`src/rtl/serial_pattern_tx.sv`:
```
// Frame-based serial bit-pattern transmitter: shifts a captured word out one bit per clock,
// follows each frame with a programmable idle gap, and optionally repeats the frame.
module serial_pattern_tx #(
    parameter int   WIDTH     = 8,
    parameter int   GAP       = 2,
    parameter logic IDLE_BIT  = 1'b0,
    parameter int   MSB_FIRST = 1
) (
    input  logic                         clk,
    input  logic                         reset,
    input  logic                         start,
    input  logic [WIDTH-1:0]             data,
    input  logic [$clog2(WIDTH+1)-1:0]   len,
    input  logic                         loop,
    output logic                         A,
    output logic                         valid,
    output logic                         done,
    output logic                         ready
);

    localparam int CW = $clog2(WIDTH + 1);
    localparam int GW = (GAP > 0) ? $clog2(GAP + 1) : 1;

    typedef enum logic [1:0] {
        S_IDLE,
        S_SHIFT,
        S_GAP
    } state_t;

    state_t           state_q, state_d;
    logic [WIDTH-1:0] sreg_q, sreg_d;
    logic [WIDTH-1:0] cap_data_q, cap_data_d;
    logic [CW-1:0]    cap_len_q, cap_len_d;
    logic [CW-1:0]    bit_cnt_q, bit_cnt_d;
    logic [GW-1:0]    gap_cnt_q, gap_cnt_d;
    logic             a_q, a_d;
    logic             valid_q, valid_d;
    logic             done_q, done_d;

    logic             len_ok;
    logic             load_en;
    logic             frame_end;
    logic [WIDTH-1:0] load_word;
    logic [CW-1:0]    load_len;
    logic [WIDTH-1:0] aligned;

    // Left-justify an MSB-first frame so its first bit always sits at the top of the register.
    function automatic logic [WIDTH-1:0] align(input logic [WIDTH-1:0] w, input logic [CW-1:0] n);
        if (MSB_FIRST != 0) return w << (CW'(WIDTH) - n);
        return w;
    endfunction

    function automatic logic next_bit(input logic [WIDTH-1:0] w);
        return (MSB_FIRST != 0) ? w[WIDTH-1] : w[0];
    endfunction

    function automatic logic [WIDTH-1:0] advance(input logic [WIDTH-1:0] w);
        return (MSB_FIRST != 0) ? (w << 1) : (w >> 1);
    endfunction

    assign len_ok = (len != '0) && (len <= CW'(WIDTH));

    always_comb begin
        state_d    = state_q;
        sreg_d     = sreg_q;
        cap_data_d = cap_data_q;
        cap_len_d  = cap_len_q;
        bit_cnt_d  = bit_cnt_q;
        gap_cnt_d  = gap_cnt_q;
        a_d        = IDLE_BIT;
        valid_d    = 1'b0;
        done_d     = 1'b0;
        load_en    = 1'b0;
        frame_end  = 1'b0;
        load_word  = cap_data_q;
        load_len   = cap_len_q;

        case (state_q)
            S_IDLE: begin
                if (start && len_ok) begin
                    cap_data_d = data;
                    cap_len_d  = len;
                    load_word  = data;
                    load_len   = len;
                    load_en    = 1'b1;
                end
            end
            S_SHIFT: begin
                if (bit_cnt_q == CW'(1)) begin
                    done_d    = 1'b1;
                    bit_cnt_d = '0;
                    if (GAP > 0) begin
                        state_d   = S_GAP;
                        gap_cnt_d = GW'(GAP);
                    end else begin
                        frame_end = 1'b1;
                    end
                end else begin
                    a_d       = next_bit(sreg_q);
                    sreg_d    = advance(sreg_q);
                    valid_d   = 1'b1;
                    bit_cnt_d = bit_cnt_q - CW'(1);
                end
            end
            S_GAP: begin
                if (gap_cnt_q == GW'(1)) begin
                    gap_cnt_d = '0;
                    frame_end = 1'b1;
                end else begin
                    gap_cnt_d = gap_cnt_q - GW'(1);
                end
            end
            default: state_d = S_IDLE;
        endcase

        // Looping replays the captured word, never the live inputs.
        if (frame_end) begin
            if (loop) load_en = 1'b1;
            else      state_d = S_IDLE;
        end

        aligned = align(load_word, load_len);
        if (load_en) begin
            state_d   = S_SHIFT;
            a_d       = next_bit(aligned);
            sreg_d    = advance(aligned);
            valid_d   = 1'b1;
            bit_cnt_d = load_len;
        end
    end

    always_ff @(posedge clk) begin
        if (!reset) begin
            state_q    <= S_IDLE;
            sreg_q     <= '0;
            cap_data_q <= '0;
            cap_len_q  <= '0;
            bit_cnt_q  <= '0;
            gap_cnt_q  <= '0;
            a_q        <= IDLE_BIT;
            valid_q    <= 1'b0;
            done_q     <= 1'b0;
        end else begin
            state_q    <= state_d;
            sreg_q     <= sreg_d;
            cap_data_q <= cap_data_d;
            cap_len_q  <= cap_len_d;
            bit_cnt_q  <= bit_cnt_d;
            gap_cnt_q  <= gap_cnt_d;
            a_q        <= a_d;
            valid_q    <= valid_d;
            done_q     <= done_d;
        end
    end

    assign A     = a_q;
    assign valid = valid_q;
    assign done  = done_q;
    assign ready = (state_q == S_IDLE);

endmodule

```
`config.mk`:
```
export PLATFORM = ihp-sg13g2
export DESIGN_NAME = serial_pattern_tx
export DESIGN_NICKNAME = d
export VERILOG_FILES = /design/src/rtl/serial_pattern_tx.sv
export SDC_FILE = /design/constraint.sdc
export NUM_CORES = 1
export LEC_CHECK = 0
export ABC_AREA = 1
export BUFFER_PORTS_ARGS = -buffer_cell sg13g2_buf_2
export CELL_PAD_IN_SITES_DETAIL_PLACEMENT = 1
export CELL_PAD_IN_SITES_GLOBAL_PLACEMENT = 2
export CORE_MARGIN = 20
export CORE_UTILIZATION = 24
export DETAILED_ROUTE_END_ITERATION = 8
export PLACE_DENSITY = 0.62
export SETUP_SLACK_MARGIN = 0.3
export SLEW_MARGIN = 20
export SYNTH_ARGS = -nofsm -noshare
export SYNTH_HDL_FRONTEND = slang
export SYNTH_SLANG_ARGS = --single-unit
```
`constraint.sdc`:
```
create_clock -name clk -period 1.36 [get_ports clk]
set_clock_uncertainty 0.05 [all_clocks]
set_input_delay 0 -clock clk [delete_from_list [all_inputs] [get_ports clk]]
set_output_delay 0 -clock clk [all_outputs]
set_load 0.01 [all_outputs]
```
# After elaboration in Yosys (flattened, before gate mapping)
# Cells that the tools add are included.
[totals]
elab_cells = 64
input_bits = 16
ff_bits = 30
out_inout_bits = 4
[op_classes]
order_cmp = 1
eq_ne = 6
shifts = 1
mux = 31
n_reduce_logical = 11
addsub = 3
n_bitwise = 1
[op_table]
columns = ["op", "n"]
rows = [
  ["8-bit two-way mux", 5],
  ["4-bit two-way mux", 5],
  ["1-bit two-way mux", 14],
  ["2-bit two-way mux", 5],
  ["2-bit case mux with 2 select lines", 2],
  ["8-bit by 4-bit << shifter with 8-bit output", 1],
  ["2-bit AND reduction", 3],
  ["2-bit by 1-bit equality test with 1-bit output (second input constant)", 2],
  ["4-bit by 1-bit equality test with 1-bit output (second input constant)", 1],
  ["4-bit less-or-equal comparator (second input constant)", 1],
  ["2-bit inequality test (second input constant)", 2],
  ["2-bit nonzero test", 2],
  ["4-bit nonzero test", 1],
  ["2-bit OR reduction", 2],
  ["4-bit by 1-bit subtractor with 4-bit output (second input constant)", 1],
  ["4-bit subtractor (first input constant)", 1],
  ["2-bit equality test (second input constant)", 1],
  ["1-bit logical AND", 2],
  ["2-bit logical NOT", 1],
  ["2-bit by 1-bit subtractor with 2-bit output (second input constant)", 1],
  ["1-bit inverter", 1],
]

# Longest topological paths before layout
# Gate-level depths: netlist (run 1).
[logic_depth]
depth_word = 9
mapped_depth = 16
ltp_nobuf = 15

# Worst setup path before layout (run 1)
# OpenSTA, ideal clock, no wires.
[synth_path]
path_kind = "reg-to-reg"
start = "register state_q[0]"
end = "register a_q, in the netlist A"
required_time_ns = 1.185
path_buffers = 1
period_less_slack_ns = 1.347
slack_ns = 0.013
arrival_time_ns = 1.172
path_stages_with_launch = 13
setup_time_ns = 0.125
path_cell_list = "dfrbpq_1 nor2_2 nand2_2 inv_2 buf_4 nand3b_1 nand2_2 nand3_1 nor2_2 a21oi_2 inv_4 nand3_1 a21oi_1"
[synth_via]
elab_chain_cells = 5
word_cells_on_any_way = 13
classes_between = "add/sub: 1; eq/ne: 2; shift: 1; mux: 8; reduce/logical: 1"
[synth_rtl]
columns = ["item", "line", "rtl"]
rows = [
  ["start: declaration", "30", "state_t state_q, state_d;"],
  ["start signal: assignment", "144", "state_q <= state_d;"],
  ["2-bit logical NOT *", "n/a", ""],
  ["named net ready", "18", "output logic ready"],
  ["4-bit two-way mux / 1-bit two-way mux (equally long branches)", "n/a", ""],
  ["4-bit subtractor / 1-bit two-way mux (equally long branches)", "49, 118", ""],
  ["8-bit by 4-bit << shifter with 8-bit output / 1-bit two-way mux (equally long branches)", "49, 117", ""],
  ["1-bit two-way mux *", "123", "if (load_en) begin"],
  ["end signal: assignment", "140", "a_q <= IDLE_BIT;"],
  ["end signal: assignment", "150", "a_q <= a_d;"],
  ["end: declaration", "36", "logic a_q, a_d;"],
]
# The timed path passes the listed nets; every way through them passes the cells marked *.
# A chain may end at the register's enable or synchronous reset.

# Final worst setup path (run 1)
[layout_path]
start = "register state_q[0]"
end = "register sreg_q[7]"
[layout_via]
elab_chain_cells = 6
word_cells_on_any_way = 15
classes_between = "add/sub: 1; eq/ne: 3; shift: 1; mux: 7; reduce/logical: 3"
[layout_rtl]
columns = ["item", "line", "rtl"]
rows = [
  ["branches (longest 6 deep; another with 4-bit subtractor)", "n/a", ""],
  ["end signal: assignment", "145", "sreg_q <= sreg_d;"],
  ["end: declaration", "31", "logic [WIDTH-1:0] sreg_q, sreg_d;"],
]
# Parallel ways; which one is timed is not known.

==> results of run 1 <==
[per-stage QoR]
stage,setup slack (ps),utilization,instance area (um^2)
floorplan,64.1,-,3610
global placement,-119,0.313,4190
detailed placement,-126,0.313,4190
CTS,-115,0.335,4490
global route,-221,0.346,4640
finish,-102,0.346,4640
[sequential cells by signal, indices dropped and copies added (netlist names)]
signal,cells
state_q,2
done,1
cap_len_q,4
cap_data_q,8
A,1
sreg_q,7
bit_cnt_q,4
gap_cnt_q,2
[metal layers]
metal,track usage,vias to the layer above,share of wire
Metal1,-,1098,-
Metal2,0.111,821,0.55
Metal3,0.0709,13,0.44
Metal4,0,0,0.012
Metal5,0,-,0
[worst register-to-register path, delay by kind of cell, from the launching register on]
family,cells,stage delay [ps]
buffers and inverters,6,440
flip-flops,1,190
AO/OA/AOI/OAI,2,180
AND/OR/NAND/NOR,7,490
[cell type report]
type,count,area (um^2),area share
multi-input combinational,198,1780,0.384
sequential,29,1420,0.307
timing repair buffer,106,936,0.202
tie,29,210,0.0454
inverter,23,140,0.0301
clock buffer,9,131,0.0282
clock inverter,3,16.3,0.00352
[path summary, 6_finish.rpt]
check	start	endpoint	depth (start not counted)
setup / recovery	state_q[0]$_SDFF_PN0_	sreg_q[7]$_SDFFE_PN0P_	15
hold / removal	data[2]	cap_data_q[2]$_SDFF_PN0_	6
setup reg to reg	state_q[0]$_SDFF_PN0_	sreg_q[7]$_SDFFE_PN0P_	15
hold reg to reg	gap_cnt_q[0]$_SDFFE_PN0P_	gap_cnt_q[0]$_SDFFE_PN0P_	2
[power by group]
| part | internal [mW] | total (mW) | switching, mW |
|---|---|---|---|
| clock | 0.248 | 0.477 | 0.228 |
| combinational | 0.253 | 0.551 | 0.298 |
| sequential | 1.25 | 1.28 | 0.0290 |
[cell families after synthesis]
| kind of cell | count (synthesis) |
|---|---|
| other | 1 |
| xor gates and xnor gates | 4 |
| DFF | 29 |
| buffers and inverters | 31 |
| and+or+nand+nor | 160 |
| AOI/OAI and AO/OA | 34 |
[timing repair]
action	in CTS	in global routing
gates resized for setup	14	24
pin swaps	8	10
hold buffers	1	0
endpoints found under the hold margin	3	0
cloned	0	0
setup buffers	10	6
setup endpoints to repair	22	26
[placed cells by master (no fill, tap or decap), types with 2 or more instances in the layout]
| master | instances |
|---|---|
| tiehi | 29 |
| dfrbpq_1 | 28 |
| nand2_1 | 59 |
| xnor2_1 | 3 |
| nand4_1 | 2 |
| and2_1 | 2 |
| nor3_2 | 2 |
| nor2_1 | 23 |
| nand2_2 | 22 |
| a21oi_2 | 2 |
| buf_8 | 4 |
| nand3b_1 | 4 |
| nor2_2 | 7 |
| nand3_1 | 28 |
| a22oi_1 | 2 |
| o21ai_1 | 18 |
| buf_2 | 35 |
| inv_1 | 22 |
| nor2b_1 | 3 |
| a21oi_1 | 12 |
| inv_2 | 2 |
| inv_4 | 2 |
| buf_4 | 13 |
| buf_1 | 62 |
| nand2b_1 | 5 |
==> metrics, run 1 <==
global-route wire length before repair=12800 um; maxcap violations=0; Final min period=1460 ps; detail-routed net length per standard cell=19.4 um; WL Metal2=4250 um; Crit Path Max Fanout=7; share of synthesized cell area in and, or, nand and nor gates=0.392; number of setup violations in the final report=7; Max Fclk=0.684 GHz; Core Footprint=13400 um^2; Min Hold Slack=49.9 ps; status=complete, but fails checks; number of remaining DRC errors=0; Die Outline Area=25100 um^2; routed wire length on Metal3=3370 um; total of warnings raised by yosys=1; parity-gate share of the synthesized area counting xor and xnor cells=0.0172; DIE HEIGHT=158 um; slack of the critical path=-102 ps; RePlAce Congestion=0.497; residual overflow from global routing=0; antenna-violating nets left=0; Critical Path Slowest Stage Cell=dfrbpq_2; total power=2.30 mW; count of cell types in the netlist=27; Worst setup EP type=flop; Post-Layout Cell Count=397; Crit Path Class=flop to flop; antenna diode instance count=0; setup repair after global routing missed its margin=yes; sequential fraction of the synthesis area=0.422; Hold Violations, Final=0; final net count=412; DIE WIDTH=158 um; number of cells produced by synthesis=259; First DRT Iteration DRCs=66; sum of Metal4 wire segment lengths after detailed routing=89 um; cell chain of the critical path=nor2_2 > nand2_2 > inv_4 > nand2_2 > buf_4 > nand2b_1 > nand2_2 > nand3_1 > buf_4 > buf_1 > a21oi_2 > inv_4 > buf_2 > nand3_1 > a21oi_1; mux contribution to synthesized area=0; number of clock sinks=29; Ports=20; clock buffer depth=2; final worst path period share=1.08; violations in the final reports=setup timing; number of rows created at floorplan=30; slew margin rel.=0.934; GRT Overall Usage=0.0444; layout-stage area growth over the synthesis result=37.6%; starting density of the core=0.252; data arrival at the endpoint of the critical path=1510 ps; maximum number of pins on one net before global-route repair=9; mean post-synth cell area=13.0 um^2; number of antenna violations at the first check in global routing=0; Leakage=524 nW; endpoint required time on the critical path=1400 ps; setup slack of the most critical reg-to-reg path=-100 ps; most area-consuming cells after synthesis=dfrbpq_1 (42%), nand2_1 (16%), nand3_1 (7.5%), nor2_1 (5.8%), o21ai_1 (4.8%); most area-hungry cell type in the Yosys netlist=dfrbpq_1; worst voltage drop across the vdd grid=7270 uV; number of max-slew violations in the final report=0; share of the synthesized area in the top cell type=0.422; post-detail-place hpwl=6180 um; fraction of final layout cells sized beyond drive strength 1=0.234; highest cell delay on the worst timing path=190 ps; cell area after synthesis=3370 um^2; clock latency at the later pin of the worst-skew pair=220 ps; total power density per cell area=497 nW/um^2; first-pass iteration count of the detailed router=4; count of buffering cells on the critical path with inverters included=6; Total Wirelength=7710 um; clock transition at the registers of the reported paths=40 ps; fill cell total of the finished layout=1055; worst hold path type=input pin to flop; compound-cell area share of the yosys netlist=0.0942; flop and latch count out of synthesis=29; via count of the first global-routing pass=2152; CTS H-Tree Depth=3; per-cell via count in the routed design=4.87; cell at the root of the clock tree=buf_4; leading cell type by number of instances after synthesis=nand2_1; final sum of negative setup slack=-365 ps; tapcells inserted=0; top cell family by delay on the critical path=simple AND/OR/NAND/NOR gates; vias after detailed routing=1932; main combinational cell family by area after synthesis=simple AND/OR/NAND/NOR gates; pins over their fanout limit=0; Crit path top cell by count=nand2_2; clock buffers created by TritonCTS=9; TritonCTS clock tree=done; count of input and output buffers=19; leading register cell type out of synthesis=dfrbpq_1; number of placed instances, taps included=368; commonest cells in the synthesized netlist=nand2_1 (72), dfrbpq_1 (29), nand3_1 (28); transition at the pin with the smallest max-transition slack=165 ps; CP startpoint kind=flop
Note: power is estimated with default switching activity, not from simulation.
==> run 2, diff against run 1 <==
--- a/config.mk
+++ b/config.mk
@@ -12,6 +12,7 @@
 export CORE_MARGIN = 20
 export CORE_UTILIZATION = 24
 export DETAILED_ROUTE_END_ITERATION = 8
+export MAX_ROUTING_LAYER = Metal4
 export PLACE_DENSITY = 0.62
 export SETUP_SLACK_MARGIN = 0.3
 export SLEW_MARGIN = 20
==> metrics, run 2 (synthesis results as in run 1) <==
number of clock sinks=29; routed wire length on Metal3=3380 um; worst hold path type=input pin to flop; RePlAce Congestion=0.613; max FFs per register=8; CTS H-Tree Depth=3; transition at the pin with the smallest max-transition slack=173 ps; number of rows created at floorplan=30; number of placed instances, taps included=368; number of setup violations in the final report=7; pins over their fanout limit=0; final worst path period share=1.07; clock transition at the registers of the reported paths=40 ps; maximum number of pins on one net before global-route repair=9; Hold Violations, Final=0; number of max-slew violations in the final report=0; starting density of the core=0.252; cell area after placement=4190 um^2; status=complete, but fails checks; post-detail-place hpwl=6180 um; Regs by FF count=cap_data_q: 8 flops, sreg_q: 7 flops; slack of the critical path=-94.1 ps; worst r2r src=state_q[0]$_SDFF_PN0_; top cell family by delay on the critical path=buffers and inverters; violations in the final reports=setup timing; tapcells inserted=0; First DRT Iteration DRCs=58; clock buffer depth=2; Max Fclk=0.688 GHz; Core Footprint=13400 um^2; Endpoint, Worst Hold=cap_data_q[2]$_SDFF_PN0_; DIE HEIGHT=158 um; cell depth of the worst min-delay path=6; via count of the first global-routing pass=2158; setup slack of the most critical reg-to-reg path=-90 ps; GRT Overall Usage=0.0619; Die Outline Area=25100 um^2; endpoint required time on the critical path=1410 ps; WL Metal2=4330 um; count of buffering cells on the critical path with inverters included=6; DIE WIDTH=158 um; commonest cells after routing, fill and taps aside=buf_1 (62), nand2_1 (59), buf_2 (35), tiehi (29); setup repair after global routing missed its margin=yes; Post-Layout Cell Count=397; clock buffers created by TritonCTS=9; total power density per cell area=497 nW/um^2; maxcap violations=0; detail-routed net length per standard cell=19.5 um; fill cell total of the finished layout=1055; worst voltage drop across the vdd grid=7320 uV; residual overflow from global routing=0; TritonCTS clock tree=done; Hold Crit Start=data[2]; per-cell via count in the routed design=4.84; cell at the root of the clock tree=buf_4; Crit Path Max Fanout=7; highest cell delay on the worst timing path=190 ps; Top reg by flops=cap_data_q; data arrival at the endpoint of the critical path=1500 ps; leading cell type in the layout, fill and taps excluded=buf_1; count of input and output buffers=19; layout-stage area growth over the synthesis result=37.6%; slew margin rel.=0.931; sum of Metal4 wire segment lengths after detailed routing=23 um; clock latency at the later pin of the worst-skew pair=220 ps; antenna diode instance count=0; cell chain of the critical path=nor2_2 > nand2_2 > inv_4 > nand2_2 > buf_4 > nand2b_1 > nand2_2 > nand3_1 > buf_4 > buf_1 > a21oi_2 > buf_1 > buf_1 > nor2_1 > nand2_1 > a21oi_1; Worst setup EP type=flop; fraction of final layout cells sized beyond drive strength 1=0.234; Final min period=1450 ps; Critical Path Slowest Stage Cell=dfrbpq_2; Worst R2R Path Depth=16; final sum of negative setup slack=-347 ps; Crit Path Class=flop to flop; Leakage=524 nW; CP startpoint kind=flop; number of remaining DRC errors=0; number of antenna violations at the first check in global routing=0; antenna-violating nets left=0; Ports=20; global-route wire length before repair=12900 um; first-pass iteration count of the detailed router=4; vias after detailed routing=1922; final net count=412; Total Wirelength=7730 um; cell area after layout=4640 um^2; endpoint of the most critical register-to-register path=sreg_q[6]$_SDFFE_PN0P_
run 2: cell counts in the layout (fill, tap and decap cells not counted):
No cell type changed its count.
run 2: where the power goes:
group,internal (mW),switching (mW)
clock network,0.248,0.228
registers,1.25,0.0293
logic,0.253,0.299
run 2: routing by layer:
metal	global-route usage	up-vias	share of wire
Metal1	-	1098	-
Metal2	0.112	816	0.56
Metal3	0.0707	8	0.44
Metal4	0	0	0.0030
Metal5	-	-	0
run 2: worst max-delay path by stage:
stage,depth (start not counted),from,slack [ps],endpoint
floorplan,13,state_q[0]$_SDFF_PN0_,60,sreg_q[4]$_SDFFE_PN0P_
global placement,15,len[2],-120,sreg_q[7]$_SDFFE_PN0P_
detailed placement,15,state_q[0]$_SDFF_PN0_,-130,sreg_q[7]$_SDFFE_PN0P_
CTS,15,state_q[0]$_SDFF_PN0_,-120,sreg_q[7]$_SDFFE_PN0P_
global route,14,state_q[0]$_SDFF_PN0_,-230,sreg_q[7]$_SDFFE_PN0P_
finish,16,state_q[0]$_SDFF_PN0_,-90,sreg_q[6]$_SDFFE_PN0P_
run 2: through the flow:
step | utilization | worst slack (ps) | total power, mW | hold slack [ps]
global route | 0.346 | -226 | 2.45 | 67.9
detailed placement | 0.313 | -126 | 1.77 | 142
CTS | 0.335 | -115 | 2.30 | 57.4
finish | 0.346 | -94.1 | 2.31 | 50.3
global placement | 0.313 | -119 | 1.77 | 133
floorplan | - | 64.1 | 1.59 | 80.7
run 2: layout make-up:
cell class	count	area, um^2	area share
clock buffer	9	131	0.0282
clock inverter	3	16.3	0.00352
inverter	23	140	0.0301
multi-input combinational	198	1780	0.384
sequential	29	1420	0.307
tie	29	210	0.0454
timing repair buffer	106	936	0.202
run 2: worst register-to-register path, delay by kind of cell (launching register included):
kind | cells | stage delay [ps]
buffers and inverters | 6 | 470
and+or+nand+nor | 8 | 470
DFF | 1 | 190
AOI/OAI and AO/OA | 2 | 150
run 2: repair_timing:
| item | CTS | global route |
|---|---|---|
| gates resized for setup | 14 | 24 |
| hold endpoints to repair | 3 | 0 |
| pin swaps | 8 | 10 |
| setup buffers | 10 | 6 |
| hold buffers | 1 | 0 |
| endpoints found under the setup margin | 22 | 26 |
==> run 3, diff against run 2 <==
--- a/config.mk
+++ b/config.mk
@@ -13,8 +13,9 @@
 export CORE_UTILIZATION = 24
 export DETAILED_ROUTE_END_ITERATION = 8
 export MAX_ROUTING_LAYER = Metal4
-export PLACE_DENSITY = 0.62
+export PLACE_DENSITY = 0.6
 export SETUP_SLACK_MARGIN = 0.3
+export SKIP_CTS_REPAIR_TIMING = 1
 export SLEW_MARGIN = 20
 export SYNTH_ARGS = -nofsm -noshare
 export SYNTH_HDL_FRONTEND = slang
==> constraint.sdc (replaced) <==
create_clock -name clk -period 1.4 [get_ports clk]
set_clock_uncertainty 0.05 [all_clocks]
set_input_delay 0 -clock clk [delete_from_list [all_inputs] [get_ports clk]]
set_output_delay 0 -clock clk [all_outputs]
set_load 0.01 [all_outputs]
==> metrics, run 3 (synthesis results as in run 1) <==
status=complete, but fails checks; violations in the final reports=hold timing, setup timing; via count of the first global-routing pass=2020; Crit path top cell by count=nand2_2; antenna diode instance count=0; fraction of power spent switching nets=0.244; number of antenna violations at the first check in global routing=0; first-pass iteration count of the detailed router=4; Total Wirelength=7650 um; Metal4 demand-to-capacity share in global routing=0; number of remaining DRC errors=0; antenna-violating nets left=0; per-cell via count in the routed design=4.97; Hold Violations, Final=1; clock share of power=0.224; RePlAce Congestion=0.627; Core Footprint=13400 um^2; total power density per cell area=500 nW/um^2; clock buffer depth=2; clock latency at the later pin of the worst-skew pair=230 ps; cell at the root of the clock tree=buf_4; CTS H-Tree Depth=3; internal power component=1.71 mW; Critical Path Slowest Stage Cell=dfrbpq_2; Min Hold Slack=-54.2 ps; number of clock sinks=29; Crit Path Max Fanout=8; sequential cell fraction of total power=0.548; setup repair after global routing missed its margin=yes; Leakage=537 nW; slew margin rel.=0.913; fraction of final layout cells sized beyond drive strength 1=0.282; worst voltage drop across the vdd grid=5200 uV; clock buffers created by TritonCTS=9; data arrival at the endpoint of the critical path=1470 ps; final standard cell utilization of the core=0.339; Ports=20; worst hold path type=input pin to flop; Regs by FF count=cap_data_q: 8 flops, sreg_q: 7 flops; CP startpoint kind=flop; total power=2.27 mW; tapcells inserted=0; Top reg by flops=cap_data_q; final sum of negative setup slack=-75.2 ps; final net count=383; grt peak-use layer=Metal2; routing usage on Metal3=0.0712; cell chain of the critical path=nor2_2 > nand2_2 > inv_4 > nand2_2 > nand2b_1 > nand2_2 > nand3_1 > buf_4 > buf_1 > a21oi_2 > inv_4 > nand3_1 > a21oi_1; final worst path period share=1.03; Post-Layout Cell Count=372; residual overflow from global routing=0; post-detail-place hpwl=5940 um; starting density of the core=0.252; number of max-slew violations in the final report=0; DIE WIDTH=158 um; switching power total=0.553 mW; Worst setup EP type=flop; Final min period=1440 ps; number of rows created at floorplan=30; number of setup violations in the final report=3; power share of the combinational group=0.229; count of input and output buffers=19; clock transition at the registers of the reported paths=40 ps; leading cell type in the layout, fill and taps excluded=nand2_1; First DRT Iteration DRCs=64; pins over their fanout limit=0; GRT Overall Usage=0.0591; commonest cells after routing, fill and taps aside=nand2_1 (50), buf_1 (43), nand2_2 (31), tiehi (29); global-route wire length before repair=12200 um; number of placed instances, taps included=342; setup slack of the most critical reg-to-reg path=-40 ps; Die Outline Area=25100 um^2; Max Fclk=0.697 GHz; vias after detailed routing=1849; Crit Path Class=flop to flop; DIE HEIGHT=158 um; Metal2 layer usage reported by global route=0.102; detail-routed net length per standard cell=20.6 um; maximum number of pins on one net before global-route repair=9; cell area after layout=4540 um^2; pre-CTS setup slack=-104 ps; endpoint required time on the critical path=1440 ps; TritonCTS clock tree=done; slack of the critical path=-35.7 ps; layout-stage area growth over the synthesis result=34.7%; highest cell delay on the worst timing path=190 ps; transition at the pin with the smallest max-transition slack=219 ps; max FFs per register=8; maxcap violations=0; cell area after placement=4020 um^2
[run 3: changes by cell type in the layout (fill, tap and decap cells not counted), moves of 7 or more]
cell     change
nand2_2      +9
nand2_1      -9
buf_1       -19
buf_2        -7
[run 3: layer usage]
layer	routed length, um	vias to the layer above
Metal5	0	-
Metal4	65	0
Metal1	-	1046
Metal2	4020	792
Metal3	3570	11
[run 3: power groups by stage]
stage	sequential [mW]	clock, mW	combinational, mW
after floorplan	1.25	0	0.298
after detailed placement	1.25	0	0.445
after global placement	1.25	0	0.447
after global routing	1.25	0.567	0.584
final	1.24	0.507	0.518
after CTS	1.24	0.524	0.448
[run 3: cell type report]
type | count | area [um^2]
clock buffers | 13 | 160
tie cells | 29 | 210
repair buffers | 77 | 740
clock inverters | 3 | 16.3
inverters | 23 | 149
fillers | 1031 | 8850
flip-flops and latches | 29 | 1430
multi-input cells | 198 | 1840
[run 3: critical path, delay by kind of cell, from the launching register on]
kind / cells / cell delay [ps]
simple gates: 7 / 590
flops: 1 / 190
compound gates: 2 / 200
buf+inv: 4 / 260
[run 3: final timing paths]
kind | from | endpoint | depth (start not counted)
worst min register to register | gap_cnt_q[0]$_SDFFE_PN0P_ | gap_cnt_q[0]$_SDFFE_PN0P_ | 2
worst max register to register | state_q[1]$_SDFF_PP0_ | A$_SDFF_PN0_ | 13
worst min-delay path | data[0] | cap_data_q[0]$_SDFF_PN0_ | 3
worst max-delay path | state_q[1]$_SDFF_PP0_ | A$_SDFF_PN0_ | 13
